--- config.mk ---
export PLATFORM = ihp-sg13g2
export DESIGN_NAME = scan_mux
export DESIGN_NICKNAME = d
export VERILOG_FILES = /design/src/rtl/scan_mux_pkg.sv /design/src/rtl/scan_mux_next_enabled.sv /design/src/rtl/scan_mux.sv
export SDC_FILE = /design/constraint.sdc
export NUM_CORES = 1
export LEC_CHECK = 0
export BUFFER_PORTS_ARGS = -buffer_cell sg13g2_buf_2
export CAP_MARGIN = 10
export CORE_ASPECT_RATIO = 1.25
export CORE_MARGIN = 24
export CORE_UTILIZATION = 50
export CTS_CLUSTER_DIAMETER = 30
export DETAILED_ROUTE_END_ITERATION = 10
export PLACE_DENSITY_LB_ADDON = 0.25
export SYNTH_ARGS = -nofsm -noshare
export SYNTH_HDL_FRONTEND = slang
export SYNTH_HIERARCHICAL = 1
export SYNTH_SLANG_ARGS = --single-unit
export TNS_END_PERCENT = 20
--- constraint.sdc ---
create_clock -name clk -period 1.9 [get_ports clk]
set_input_delay 0.285 -clock clk [delete_from_list [all_inputs] [get_ports clk]]
set_output_delay 0.285 -clock clk [all_outputs]
set_load 0.05 [all_outputs]
--- src/rtl/scan_mux_pkg.sv ---
// Shared definitions for the scan multiplexer: the width helper and the
// encoding of the auto/manual mode input.
package mux_pkg;

    localparam logic MODE_MANUAL = 1'b0;
    localparam logic MODE_AUTO   = 1'b1;

    // Number of bits needed to index 'value' distinct items (0 for value <= 1).
    function automatic int clog2(input int value);
        int bits;
        bits = 0;
        for (int p = 1; p < value; p = p * 2) begin
            bits = bits + 1;
        end
        return bits;
    endfunction

endpackage

--- src/rtl/scan_mux_next_enabled.sv ---
// Finds the first enabled channel strictly after the current one, wrapping
// cyclically; the current channel itself is the last candidate considered.
module next_enabled
    import mux_pkg::*;
#(
    parameter int CHANNELS = 4,
    parameter int SEL_W    = 2
) (
    input  logic [CHANNELS-1:0] mask,
    input  logic [SEL_W-1:0]    cur,
    output logic [SEL_W-1:0]    next_idx,
    output logic                found
);

    logic [CHANNELS-1:0] rot_s;
    int                  offset_s;

    // Rotate the mask so bit 0 is the channel after cur, then priority-encode.
    always_comb begin
        rot_s    = '0;
        offset_s = CHANNELS - 1;
        for (int k = 0; k < CHANNELS; k++) begin
            rot_s[k] = mask[(int'(cur) + k + 1) % CHANNELS];
        end
        for (int k = CHANNELS - 1; k >= 0; k--) begin
            if (rot_s[k]) begin
                offset_s = k;
            end else begin
                offset_s = offset_s;
            end
        end
        next_idx = SEL_W'((int'(cur) + offset_s + 1) % CHANNELS);
        found    = |mask;
    end

endmodule

--- src/rtl/scan_mux.sv ---
// Registered N-channel multiplexer with manual select or dwell-timed
// auto-scan over a channel mask; pulses 'switched' on every channel change.
module scan_mux
    import mux_pkg::*;
#(
    parameter  int WIDTH    = 1,
    parameter  int CHANNELS = 4,
    parameter  int DWELL    = 50000000,
    localparam int SEL_W    = clog2(CHANNELS)
) (
    input  logic                      clk,
    input  logic                      resetn,
    input  logic [CHANNELS*WIDTH-1:0] data_in,
    input  logic [SEL_W-1:0]          sel,
    input  logic                      auto,
    input  logic [CHANNELS-1:0]       en_mask,
    output logic [WIDTH-1:0]          data_out,
    output logic [SEL_W-1:0]          cur_sel,
    output logic                      switched
);

    localparam int              CNT_W    = (clog2(DWELL) < 1) ? 1 : clog2(DWELL);
    localparam logic [CNT_W-1:0] CNT_LAST = CNT_W'(DWELL - 1);

    logic [CNT_W-1:0] cnt_r;
    logic [CNT_W-1:0] cnt_nxt_s;
    logic [SEL_W-1:0] nxt_sel_s;
    logic [SEL_W-1:0] scan_sel_s;
    logic             found_s;
    logic [WIDTH-1:0] sel_data_s;

    next_enabled #(
        .CHANNELS (CHANNELS),
        .SEL_W    (SEL_W)
    ) u_next_enabled (
        .mask     (en_mask),
        .cur      (cur_sel),
        .next_idx (scan_sel_s),
        .found    (found_s)
    );

    // Next select and dwell count; an empty mask freezes the scan entirely.
    always_comb begin
        nxt_sel_s = cur_sel;
        cnt_nxt_s = '0;
        case (auto)
            MODE_MANUAL: begin
                if (int'(sel) < CHANNELS) begin
                    nxt_sel_s = sel;
                end else begin
                    nxt_sel_s = cur_sel;
                end
            end
            MODE_AUTO: begin
                if (!found_s) begin
                    nxt_sel_s = cur_sel;
                    cnt_nxt_s = '0;
                end else if (cnt_r == CNT_LAST) begin
                    nxt_sel_s = scan_sel_s;
                    cnt_nxt_s = '0;
                end else begin
                    nxt_sel_s = cur_sel;
                    cnt_nxt_s = cnt_r + CNT_W'(1);
                end
            end
            default: begin
                nxt_sel_s = cur_sel;
                cnt_nxt_s = '0;
            end
        endcase
    end

    // Data of the channel about to be selected.
    always_comb begin
        sel_data_s = data_in[int'(nxt_sel_s)*WIDTH +: WIDTH];
    end

    // Dwell counter, select and output registers.
    always_ff @(posedge clk or negedge resetn) begin
        if (!resetn) begin
            cnt_r    <= '0;
            cur_sel  <= '0;
            data_out <= '0;
            switched <= 1'b0;
        end else begin
            cnt_r    <= cnt_nxt_s;
            cur_sel  <= nxt_sel_s;
            data_out <= sel_data_s;
            switched <= (nxt_sel_s != cur_sel);
        end
    end

endmodule

--- ihp-sg13g2_excerpts/config.mk ---
# Some lines of ihp-sg13g2/config.mk
# A value set with ?= is a default, which the design's own settings replace.
export DONT_USE_CELLS += \
sg13g2_lgcp_1 \
sg13g2_sighold \
sg13g2_slgcp_1 \
sg13g2_dfrbp_2
export MIN_ROUTING_LAYER    ?= Metal2
export MAX_ROUTING_LAYER    ?= Metal5
--- ihp-sg13g2_excerpts/tech.lef ---
# Some lines of ihp-sg13g2/lef/sg13g2_tech.lef
LAYER Metal1
  TYPE ROUTING ;
  DIRECTION HORIZONTAL ;
  PITCH 0.42 ;
  WIDTH 0.16 ;
END Metal1
LAYER Metal2
  TYPE ROUTING ;
  DIRECTION VERTICAL ;
  PITCH 0.48 ;
  WIDTH 0.20 ;
END Metal2
LAYER Metal3
  TYPE ROUTING ;
  DIRECTION HORIZONTAL ;
  PITCH 0.42 ;
  WIDTH 0.20 ;
END Metal3
LAYER Metal4
  TYPE ROUTING ;
  DIRECTION VERTICAL ;
  PITCH 0.48 ;
  WIDTH 0.20 ;
END Metal4
LAYER Metal5
  TYPE ROUTING ;
  DIRECTION HORIZONTAL ;
  PITCH 0.42 ;
  WIDTH 0.20 ;
END Metal5
# Some lines of ihp-sg13g2/lef/sg13g2_stdcell.lef
SITE CoreSite
  CLASS CORE ;
  SIZE 0.48 BY 3.78 ;
END CoreSite
--- ihp-sg13g2_excerpts/setRC.tcl ---
# Some lines of ihp-sg13g2/setRC.tcl
# Resistance in kohm and capacitance in pF, per um of wire. Final timing uses extracted values instead.
set_layer_rc -layer Metal2 -resistance 2.53519E-03 -capacitance 1.69121E-04
set_layer_rc -layer Metal3 -resistance 1.54329E-03 -capacitance 1.82832E-04
set_layer_rc -layer Metal4 -resistance 6.31424E-04 -capacitance 1.66454E-04
set_layer_rc -layer Metal5 -resistance 6.84051E-04 -capacitance 8.57431E-05
set_wire_rc -signal -resistance 2.07259E-03 -capacitance 1.73072E-04
set_wire_rc -clock -resistance 2.48603E-03 -capacitance 1.44812E-04
--- ihp-sg13g2_excerpts/cells.lib ---
/* Excerpt of the cell library that the flow read, with its values unchanged. Cells: for some kinds
   of gate, the type with the most total area after synthesis of run 1. Some cells of the worst
   setup path after layout of run 1 are included. Delay tables are given for some arcs of that path,
   cut to the rows and columns near its slews and loads. Where several tables fit an arc's edges,
   the slowest sets its delay; tables that set no delay on this path are left out. Other cells,
   attributes and tables are omitted. */
/* ihp-sg13g2/lib/sg13g2_stdcell_typ_1p20V_25C.lib */
library (sg13g2_stdcell_typ_1p20V_25C) {
  delay_model : table_lookup;
  capacitive_load_unit (1,pf);
  leakage_power_unit : "1pW";
  time_unit : "1ns";
  voltage_unit : "1V";
  nom_temperature : 25;
  nom_voltage : 1.2;
  operating_conditions (sg13g2_stdcell_typ_1p20V_25C) {
    process : 1;
    temperature : 25;
    voltage : 1.2;
  }
  lu_table_template (TIMING_DELAY_7x7ds1) {
    variable_1 : input_net_transition;
    variable_2 : total_output_net_capacitance;
  }
  cell (sg13g2_a221oi_1) {
    area : 14.5152;
    pin (Y) {
      direction : "output";
      function : "!((A1*A2)+(B1*B2)+C1)";
      max_capacitance : 0.3;
      timing () {
        related_pin : "B1";
        timing_sense : negative_unate;
        timing_type : combinational;
        when : "(A1 * !A2 * B2 * !C1)";
        cell_rise (TIMING_DELAY_7x7ds1) {
          index_1 ("0.0966, 0.174");
          index_2 ("0.0234, 0.039");
          values ( \
            "0.32595, 0.464102", \
            "0.351917, 0.490416" \
          );
        }
      }
    }
    pin (A1) {
      direction : "input";
      capacitance : 0.00296655;
    }
    pin (A2) {
      direction : "input";
      capacitance : 0.00300247;
    }
    pin (B1) {
      direction : "input";
      capacitance : 0.00292453;
    }
    pin (B2) {
      direction : "input";
      capacitance : 0.00302059;
    }
    pin (C1) {
      direction : "input";
      capacitance : 0.0028559;
    }
  }
  cell (sg13g2_and4_1) {
    area : 14.5152;
    cell_leakage_power : 151.909;
    pin (X) {
      direction : "output";
      function : "(A*B*C*D)";
      max_capacitance : 0.3;
    }
    pin (A) {
      direction : "input";
      capacitance : 0.00236977;
    }
    pin (B) {
      direction : "input";
      capacitance : 0.00249579;
    }
    pin (C) {
      direction : "input";
      capacitance : 0.00249119;
    }
    pin (D) {
      direction : "input";
      capacitance : 0.00249915;
    }
  }
  cell (sg13g2_dfrbpq_1) {
    area : 48.9888;
    cell_leakage_power : 510.516;
    pin (Q) {
      direction : "output";
      function : "IQ";
      max_capacitance : 0.3;
      timing () {
        related_pin : "CLK";
        timing_sense : non_unate;
        timing_type : rising_edge;
        cell_rise (TIMING_DELAY_7x7ds1) {
          index_1 ("0.0186, 0.0966");
          index_2 ("0.001, 0.0234");
          values ( \
            "0.156312, 0.221556", \
            "0.193883, 0.259702" \
          );
        }
      }
    }
    pin (CLK) {
      direction : "input";
      capacitance : 0.00276968;
    }
    pin (D) {
      direction : "input";
      capacitance : 0.00141962;
    }
    pin (RESET_B) {
      direction : "input";
      capacitance : 0.00508666;
    }
    ff (IQ,IQN) {
      clear : "RESET_B'";
      clocked_on : "CLK";
      next_state : "D";
    }
  }
  cell (sg13g2_mux2_1) {
    area : 18.144;
    pin (X) {
      direction : "output";
      function : "(!S*A0)+(S*A1)";
      max_capacitance : 0.3;
      timing () {
        related_pin : "A0";
        timing_sense : positive_unate;
        timing_type : combinational;
        cell_fall (TIMING_DELAY_7x7ds1) {
          index_1 ("0.0186, 0.0966");
          index_2 ("0.001, 0.0234");
          values ( \
            "0.0971854, 0.171616", \
            "0.128783, 0.204304" \
          );
        }
      }
    }
    pin (A0) {
      direction : "input";
      capacitance : 0.00278055;
    }
    pin (A1) {
      direction : "input";
      capacitance : 0.00288461;
    }
    pin (S) {
      direction : "input";
      capacitance : 0.00505031;
    }
  }
  cell (sg13g2_nand3_1) {
    area : 9.072;
    cell_leakage_power : 87.1848;
    pin (Y) {
      direction : "output";
      function : "!(A*B*C)";
      max_capacitance : 0.3;
      timing () {
        related_pin : "C";
        timing_sense : negative_unate;
        timing_type : combinational;
        cell_fall (TIMING_DELAY_7x7ds1) {
          index_1 ("0.0966, 0.174");
          index_2 ("0.001, 0.0234, 0.039");
          values ( \
            "0.0828929, 0.223763, 0.317191", \
            "0.099889, 0.250183, 0.344842" \
          );
        }
      }
    }
    pin (A) {
      direction : "input";
      capacitance : 0.00287977;
    }
    pin (B) {
      direction : "input";
      capacitance : 0.00300949;
    }
    pin (C) {
      direction : "input";
      capacitance : 0.00297917;
    }
  }
  cell (sg13g2_nor2_1) {
    area : 7.2576;
    cell_leakage_power : 82.9235;
    pin (Y) {
      direction : "output";
      function : "!(A+B)";
      max_capacitance : 0.3;
    }
    pin (A) {
      direction : "input";
      capacitance : 0.00304068;
    }
    pin (B) {
      direction : "input";
      capacitance : 0.00291906;
    }
  }
  cell (sg13g2_xnor2_1) {
    area : 14.5152;
    cell_leakage_power : 194.767;
    pin (Y) {
      direction : "output";
      function : "!(A^B)";
      max_capacitance : 0.3;
    }
    pin (A) {
      direction : "input";
      capacitance : 0.00562179;
    }
    pin (B) {
      direction : "input";
      capacitance : 0.00508831;
    }
  }
}
# ---- Use of the excerpt's cells after synthesis of run 1
# cell_type count total_area_um2
set synth_cell_usage {}
lappend synth_cell_usage {dfrbpq_1 30 1469.7}
lappend synth_cell_usage {xnor2_1 19 275.8}
lappend synth_cell_usage {nor2_1 36 261.3}
lappend synth_cell_usage {nand3_1 12 108.9}
lappend synth_cell_usage {and4_1 4 58.1}
lappend synth_cell_usage {mux2_1 3 54.4}
lappend synth_cell_usage {a221oi_1 2 29.0}
lappend synth_cell_usage {{other types (18)} 65 644.0}
lappend synth_cell_usage {total 171 2901.2}

# ---- Cell delays on the worst setup path of the routed design of run 1
# Extracted parasitics: loads include the wires, and delays are computed at the effective capacitance, not at the whole load.
dict set report layout_path_start {
  kind {reg2reg}
  launch_clock_arrival_ns 0.2187
}
# cell_type pins edge_in_out input_wire_delay_ns input_slew_ns load_cap_pF arc_delay_ns t_out_ns
set layout_path_arcs {}
lappend layout_path_arcs {dfrbpq_1 {CLK to Q} {rise to rise} 0.0000 0.0388 0.0232 0.2305 0.4492}
lappend layout_path_arcs {nand3_1 {C to Y} {rise to fall} 0.0003 0.1003 0.0114 0.1495 0.5991}
lappend layout_path_arcs {nor3_2 {B to Y} {fall to rise} 0.0001 0.1212 0.0215 0.1890 0.7882}
lappend layout_path_arcs {nand4_1 {B to Y} {rise to fall} 0.0003 0.1720 0.0087 0.1822 0.9707}
lappend layout_path_arcs {a221oi_1 {B1 to Y} {fall to rise} 0.0001 0.1402 0.0240 0.3458 1.3166}
lappend layout_path_arcs {mux2_1 {S to X} {rise to fall} 0.0003 0.3525 0.0060 0.2417 1.5585}
lappend layout_path_arcs {mux2_1 {A0 to X} {fall to fall} 0.0000 0.0424 0.0021 0.1105 1.6691}
dict set report layout_capture {
  t_arrival_ns 1.6691
  t_required_ns 2.0014
  slack_ns 0.3324
}

==> out/metrics.cfg, run 1 <==
[run_status]
status = finished, final reports clean

[floorplan]
die_area_um2 = 15500
core_um2 = 5370
die_w_um = 116
initial_core_util_pct = 54.0
nWellTaps = 0
die_h_um = 133
rows = 21
io_pins = 17

[logic_synthesis]
syn-cell-area_um2 = 2900
synth_commonest_cells = 36 x nor2_1, 30 x dfrbpq_1, 19 x xnor2_1
yosysSeqAreaShare_pct = 50.7
syn_nets = 184
synthCells = 171
avgSynthCellArea_um2 = 17.0
ys_top_cells_by_area = dfrbpq_1 51%, xnor2_1 9.5%, nor2_1 9.0%
ys_seq_elements = 30
synth.distinct_cells = 25
ys_warn_count = 4
yosysTopAreaCellShare_pct = 50.7
synth_most_common_cell = nor2_1
synth_area_leader_cell = dfrbpq_1
synthFlopType = dfrbpq_1

[final_layout]
final_util_pct = 60.1
fill_cells = 291
stdcell_area_um2 = 3230
diodes = 0
final_nets = 218
drive_gt1_share_pct = 13.7
area_delta_synth_final_pct = 11.4

[setup_path]
crit_slowest_cell = a221oi_1
cpMostUsedCell = mux2_1
path_class = flop to flop
worstPathCellList = nand3_1 -> nor3_2 -> nand4_1 -> a221oi_1 -> mux2_1 -> mux2_1
endpoint_kind = flop
path_max_fanout = 5
worstPathRequired_ns = 2.00
crit_path_start_kind = flop
cp.arrival_ns = 1.67
max_stage_delay_ns = 0.35

[detailed_routing]
drtAntennaViolNets = 0
viasPerCell = 6.03
wl_metal4_um = 62
drt_iter0_markers = 71
vias = 1237
routedWlPerCell_um = 23.0
routed-wl-metal3_um = 1800
post-route-drc-count = 0
dr.pass1.iters = 4
highest_layer = Metal4
routed_wl_um = 4710
drt-metal2-wl_um = 2850

[job]
cap_violations = 0

[placed_design]
dpl_cell_area_um2 = 3090
post-dp-hpwl_um = 3680
gp_congestion = 0.482
portBuffers = 16

[power_and_ir_drop]
max-vdd-ir-drop_mv = 5.09
p_per_area_nw_per_um2 = 401
leakagePower_nw = 145
power_mw = 1.29

[sta]
rsz0062_at_grt = no
final_max_slew_viol_count = 0
fmax_mhz = 638
worst_slew_pin_slew_ns = 0.352
fin_skew_ns = 0.00506
fanout_violations = 0
post-route-min-period_ns = 1.57
tns_ns = 0
hold_viol = 0
fin_crit_sh_pct = 82.5
slew_headroom_pct = 85.9
setup_viol = 0

[clock_network]
clk_path_buf_depth = 2
cts_root_buffer = buf_4
cts_tree = done
cts.clk_slew.worst_paths_ns = 0.04
clk_latency_ns = 0.22
cts_max_level = 3
clkSinkCount = 30
cts_setup_buffers = 0
cts-resized-gates = 0
hold_buffers = 0
cts_inserted_buffers = 9

[hold_path]
hold_class = primary input to asynchronous set/reset pin

[grt]
grt_pass1_wl_um = 7630
antenna_found_initial = 0
grtUsageTotal_pct = 4.57
grt_pass1_vias = 1243
grt_overflow_total = 0
grt_start_max_net_pins = 9

worst max-delay path, delay by kind of cell, from the launching register on:
kind / cells / cell delay (ns)
multiplexers: 2 / 0.35
AO/OA/AOI/OAI: 1 / 0.35
flip-flops: 1 / 0.23
AND/OR/NAND/NOR: 3 / 0.52
cell families after synthesis:
kind of cell / count (synthesis) / share of synthesized area (%)
simple gates: 93 / 28.9
flops: 30 / 50.7
xor+xnor: 27 / 13.5
buf+inv: 12 / 2.69
compound gates: 6 / 2.37
mux: 3 / 1.88
layout by cell type (no fill, tap or decap):
cell type / netlist / final
a221oi_1: 2 / 2
o21ai_1: 2 / 2
and3_1: 2 / 2
nand4_1: 5 / 5
dfrbpq_1: 30 / 30
inv_1: 9 / 11
nor2_1: 36 / 36
buf_4: 1 / 9
a22oi_1: 2 / 2
nand3_1: 12 / 12
buf_1: 2 / 10
nand2b_1: 6 / 6
nand2_1: 11 / 11
nor2b_1: 4 / 4
and2_1: 2 / 2
xor2_1: 8 / 8
and4_2: 1 / 1
nor4_2: 1 / 1
and4_1: 4 / 4
xnor2_1: 19 / 19
buf_2: 0 / 16
nor4_1: 5 / 5
nor3_1: 2 / 2
mux2_1: 3 / 3
or4_1: 1 / 1
nor3_2: 1 / 1
path summary, 6_finish.rpt:
| path | startpoint | to | slack, ns | cells after the start |
|---|---|---|---|---|
| max | cnt_r[4] | data_out | 0.33 | 6 |
| min | resetn | cnt_r[17] | 0.29 | 1 |
| max reg2reg | cnt_r[4] | data_out | 0.33 | 6 |
| min reg2reg | cnt_r[25] | cnt_r[25] | 0.32 | 2 |
| max in group asynchronous | resetn | cnt_r[5] | 1.14 | 3 |
| min in group clk | cnt_r[25] | cnt_r[25] | 0.32 | 2 |
metrics by stage:
stage / hold WS [ns] / setup slack [ns] / std cells
3_3_place_gp: 0.313 / 0.398 / 194
2_1_floorplan: 0.295 / 0.516 / 171
5_1_grt: 0.265 / 0.167 / 205
6_report: 0.286 / 0.332 / 205
4_1_cts: 0.276 / 0.322 / 205
3_5_place_dp: 0.309 / 0.329 / 194
flip-flops by register name, summed over array words and instances (netlist names):
name      flops
cur_sel       2
data_out      1
cnt_r        26
switched      1
final cells by class:
cell class | count | area, um2 | share of cell area, %
clock buffer | 9 | 131 | 4.04
clock inverter | 2 | 10.9 | 0.337
inverter | 9 | 49.0 | 1.52
multi-input combinational | 129 | 1350 | 41.9
sequential | 30 | 1470 | 45.5
timing repair buffer | 26 | 218 | 6.74
layer usage:
layer	vias up	global-route usage [%]
Metal5	-	0
Metal4	0	0
Metal3	8	6.36
Metal2	564	12.8
Metal1	665	-
report_power, final:
group	switching, mW	internal, mW	total (mW)
clock network	0.151	0.176	0.327
logic	0.0550	0.0357	0.0907
registers	0.00908	0.868	0.877
Note: power is estimated with default switching activity, not from simulation.
==> inputs of run 2 (changes only) <==
Clock period 1.9 ns to 1.3 ns, I/O delays scaled along.
==> out/metrics.cfg, run 2 (synthesis results as in run 1) <==
[setup_path]
r2r-end = data_out
worstPathRequired_ns = 1.39
crit_slowest_cell = dfrbpq_2
r2r_cells = 7
path_max_fanout = 3
crit_path_start_kind = flop
cp.arrival_ns = 1.49
worstPathCellList = nor4_2 -> and4_1 -> nand4_1 -> a221oi_1 -> buf_2 -> mux2_1 -> mux2_1
path_class = flop to flop
max_stage_delay_ns = 0.20
endpoint_kind = flop
ff2ff_setup_slack_ns = -0.1
cpMostUsedCell = mux2_1
reg2reg_from = cnt_r[9]

[floorplan]
io_pins = 17
die_w_um = 116
nWellTaps = 0
die_area_um2 = 15500
rows = 21
die_h_um = 133
core_um2 = 5370
initial_core_util_pct = 54.0

[final_layout]
drive_gt1_share_pct = 18.9
layout_common_cells = 57 x buf_1, 35 x nor2_1, 23 x dfrbpq_1
fin_cells = 259
stdcell_area_um2 = 3710
final_util_pct = 69.1
fill_cells = 269
regArea_um2 = 1480
largest_reg_flops = 26
multi_input_area_um2 = 1410
area_delta_synth_final_pct = 27.9
top_regs = cnt_r x26, cur_sel x2
diodes = 0
largest_register = cnt_r
layout_commonest_cell = buf_1
final_nets = 267

[detailed_routing]
vias = 1449
post-route-drc-count = 0
viasPerCell = 5.59
routedWlPerCell_um = 20.9
dr.pass1.iters = 4
drt_iter0_markers = 96
drtAntennaViolNets = 0
routed_wl_um = 5420

[grt]
grt_util_metal2_pct = 15.4
metal3_usage_pct = 6.63
antenna_found_initial = 0
grt_pass1_vias = 1445
busiest_layer = Metal2
grtUsageTotal_pct = 5.20
grt_start_max_net_pins = 9
grt_pass1_wl_um = 8840
metal4_usage_pct = 0
grt_overflow_total = 0

[sta]
fin_crit_sh_pct = 108
worst_slew_pin_slew_ns = 0.228
rsz0062_at_grt = yes
slew_headroom_pct = 90.9
setup_viol = 2
post-route-min-period_ns = 1.40
fmax_mhz = 715
fin_ws_ns = -0.0991
final_max_slew_viol_count = 0
hold_viol = 0
fin_skew_ns = 0.00893
fanout_violations = 0

[clock_network]
clk_latency_ns = 0.22
cts_max_level = 3
cts_tree = done
cts_root_buffer = buf_4
clk_path_buf_depth = 2
hold_buffers = 0
cts.clk_slew.worst_paths_ns = 0.04
cts_inserted_buffers = 9
clkSinkCount = 30

[placed_design]
dpl_cell_area_um2 = 3430
place_ws_ns = -0.135
portBuffers = 16
gp_congestion = 0.525
dpl.cell_count = 239
post-dp-hpwl_um = 4310

[hold_path]
hold_class = primary input to asynchronous set/reset pin

[power_and_ir_drop]
p_per_area_nw_per_um2 = 529
max-vdd-ir-drop_mv = 5.17
leakagePower_nw = 121
power_mw = 1.96

[run_status]
violations = negative setup slack
status = finished, violations left

[job]
cap_violations = 0

-- run 2: cell types whose count changed in the layout (fill, tap and decap cells not counted), moves of 4 or more --
cell	previous run	this run
dfrbpq_2	0	7
nor4_2	1	5
dfrbpq_1	30	23
buf_1	10	57
nor4_1	5	1
buf_2	16	22
-- run 2: power by group --
part	internal (mW)	switching, mW
clock network	0.300	0.232
registers	1.27	0.0106
logic	0.0620	0.0866
total	1.63	0.330
-- run 2: worst max path at each step --
stage / startpoint / endpoint / slack (ns)
global route: cnt_r[9] / data_out / -0.21
CTS: cnt_r[9] / data_out / -0.06
floorplan: cnt_r[13] / data_out / -0.07
global placement: cnt_r[9] / cnt_r[23] / -0.06
detailed placement: cnt_r[24] / data_out / -0.13
finish: cnt_r[9] / data_out / -0.1
-- run 2: layer usage --
metal	up-vias	wire length, um
Metal3	50	1960
Metal4	0	240
Metal1	776	-
Metal5	-	0
Metal2	623	3230
-- run 2: final cells by class --
type | count | area share, %
repair buffers | 75 | 15.9
clock inverters | 2 | 0.293
inverters | 9 | 1.32
clock buffers | 14 | 4.50
flip-flops and latches | 30 | 40.0
multi-input cells | 129 | 38.0
-- run 2: critical path: cells and delay by family (launching register included) --
kind	cells	cell delay, ns
AOI/OAI and AO/OA	1	0.16
muxes	2	0.28
DFF	1	0.20
and+or+nand+nor	3	0.51
buffers and inverters	1	0.13
-- run 2: metrics by stage --
| step | setup TNS [ns] | hold WS, ns |
|---|---|---|
| 2_1_floorplan | -0.223 | 0.292 |
| 3_3_place_gp | -0.166 | 0.371 |
| 3_5_place_dp | -0.785 | 0.380 |
| 4_1_cts | -0.0607 | 0.199 |
| 5_1_grt | -0.775 | 0.189 |
| 6_report | -0.152 | 0.210 |
-- run 2: timing repair --
action,in CTS,in global routing
setup buffers,4,0
gates cloned,0,0
pin swaps,9,1
endpoints found under the setup margin,12,14
resized for setup,7,8
==> inputs of run 3 (changes only) <==
Settings changed: CORE_MARGIN 24 to 20.
==> out/metrics.cfg, run 3 (synthesis results as in run 1) <==
[run_status]
status = finished, violations left
violations = negative setup slack

[final_layout]
final_nets = 271
largest_register = cnt_r
largest_reg_flops = 26
stdcell_area_um2 = 3730
drive_gt1_share_pct = 18.6
fill_cells = 258
layout_common_cells = 59 x buf_1, 35 x nor2_1, 24 x dfrbpq_1, 24 x buf_2, 19 x xnor2_1
top_regs = cnt_r x26, cur_sel x2
layout_commonest_cell = buf_1
area_delta_synth_final_pct = 28.5
fin_cells = 263
diodes = 0

[floorplan]
die_area_um2 = 13500
die_w_um = 108
rows = 21
core_um2 = 5370
io_pins = 17
initial_core_util_pct = 54.0
die_h_um = 125
nWellTaps = 0

[power_and_ir_drop]
power_frac_seq_pct = 64.9
p_per_area_nw_per_um2 = 529
p_sw_share_pct = 17.2
p_sw_mw = 0.339
power_mw = 1.97
p_comb_share_pct = 7.5
p_int_mw = 1.63
leakagePower_nw = 122
max-vdd-ir-drop_mv = 4.47
clkPwrFrac_pct = 27.5

[sta]
fin_ws_ns = -0.0498
rsz0062_at_grt = yes
fanout_violations = 0
hold_viol = 0
fmax_mhz = 741
final_max_slew_viol_count = 0
worst_slew_pin_slew_ns = 0.241
post-route-min-period_ns = 1.35
slew_headroom_pct = 90.4
holdWs_ns = 0.188
setup_viol = 4
fin_crit_sh_pct = 104
fin_skew_ns = 0.00910

[placed_design]
post-dp-hpwl_um = 4260
dpl_cell_area_um2 = 3460
gp_congestion = 0.522
dpl.cell_count = 243
portBuffers = 16

[detailed_routing]
drt_iter0_markers = 77
viasPerCell = 5.60
routed_wl_um = 5480
post-route-drc-count = 0
drtAntennaViolNets = 0
routedWlPerCell_um = 20.8
vias = 1474
dr.pass1.iters = 4

[clock_network]
clk_latency_ns = 0.22
hold_buffers = 0
cts_root_buffer = buf_4
cts.clk_slew.worst_paths_ns = 0.04
cts_inserted_buffers = 9
clkSinkCount = 30
cts_tree = done
clk_path_buf_depth = 2
cts_max_level = 3

[setup_path]
endpoint_kind = flop
path_max_fanout = 3
crit_start = cnt_r[15]
worstPathRequired_ns = 1.41
crit_path_start_kind = flop
reg2reg_from = cnt_r[15]
path_class = flop to flop
cp.arrival_ns = 1.46

[grt]
grt_start_max_net_pins = 9
antenna_found_initial = 0
metal4_usage_pct = 0
busiest_layer = Metal2
grtUsageTotal_pct = 6.04
grt_pass1_wl_um = 9140
metal3_usage_pct = 8.02
grt_overflow_total = 0
grt_util_metal2_pct = 17.5
grt_pass1_vias = 1495

[job]
cap_violations = 0

[hold_path]
hold_class = primary input to asynchronous set/reset pin

-- run 3: path summary, 6_finish.rpt --
path	cells after the start	to	slack (ns)
worst max-delay path	7	data_out	-0.05
worst min-delay path	1	cnt_r[25]	0.19
worst max register to register	7	data_out	-0.05
worst min register to register	2	cnt_r[0]	0.39
max in group asynchronous	2	cnt_r[16]	0.80
min in group clk	3	cnt_r[24]	0.23
-- run 3: critical path: stages (launching register included) --
cell,delay [ns]
dfrbpq_1,0.18
and4_2,0.19
and4_1,0.15
nand4_1,0.15
a221oi_1,0.16
buf_2,0.12
mux2_1,0.16
mux2_1,0.11
-- run 3: metrics by stage --
step           setup slack (ns)  TNS [ns]  utilization, %
3_3_place_gp            -0.0359    -0.108            64.4
6_report                -0.0498    -0.116            69.4
5_1_grt                  -0.129    -0.602            69.4
3_5_place_dp             -0.106    -0.389            64.4
2_1_floorplan           -0.0664    -0.223               -
4_1_cts                 -0.0456   -0.0797            68.5
-- run 3: repair_timing --
action,4_1_cts,5_1_grt
gates resized for setup,2,11
setup buffers,3,1
hold endpoints to repair,0,0
pin swaps,5,8
setup endpoints to repair,9,14
-- run 3: area by class of cell --
cell class	instances	area, um2	area share (%)
clock buffers	14	167	4.48
repair buffers	79	624	16.7
flip-flops and latches	30	1480	39.7
multi-input cells	129	1400	37.4
clock inverters	2	10.9	0.292
inverters	9	49.0	1.31
-- run 3: power groups by stage --
stage	sequential, mW	combinational, mW	clock (mW)
global route	1.28	0.161	0.595
finish	1.28	0.148	0.543
floorplan	1.32	0.0508	0
CTS	1.28	0.149	0.551
global placement	1.29	0.140	0
detailed placement	1.29	0.145	0
-- run 3: metal layers --
layer | vias up | wire length (um)
Metal1 | 782 | -
Metal2 | 658 | 3360
Metal3 | 34 | 1950
Metal4 | 0 | 165
Metal5 | - | 0
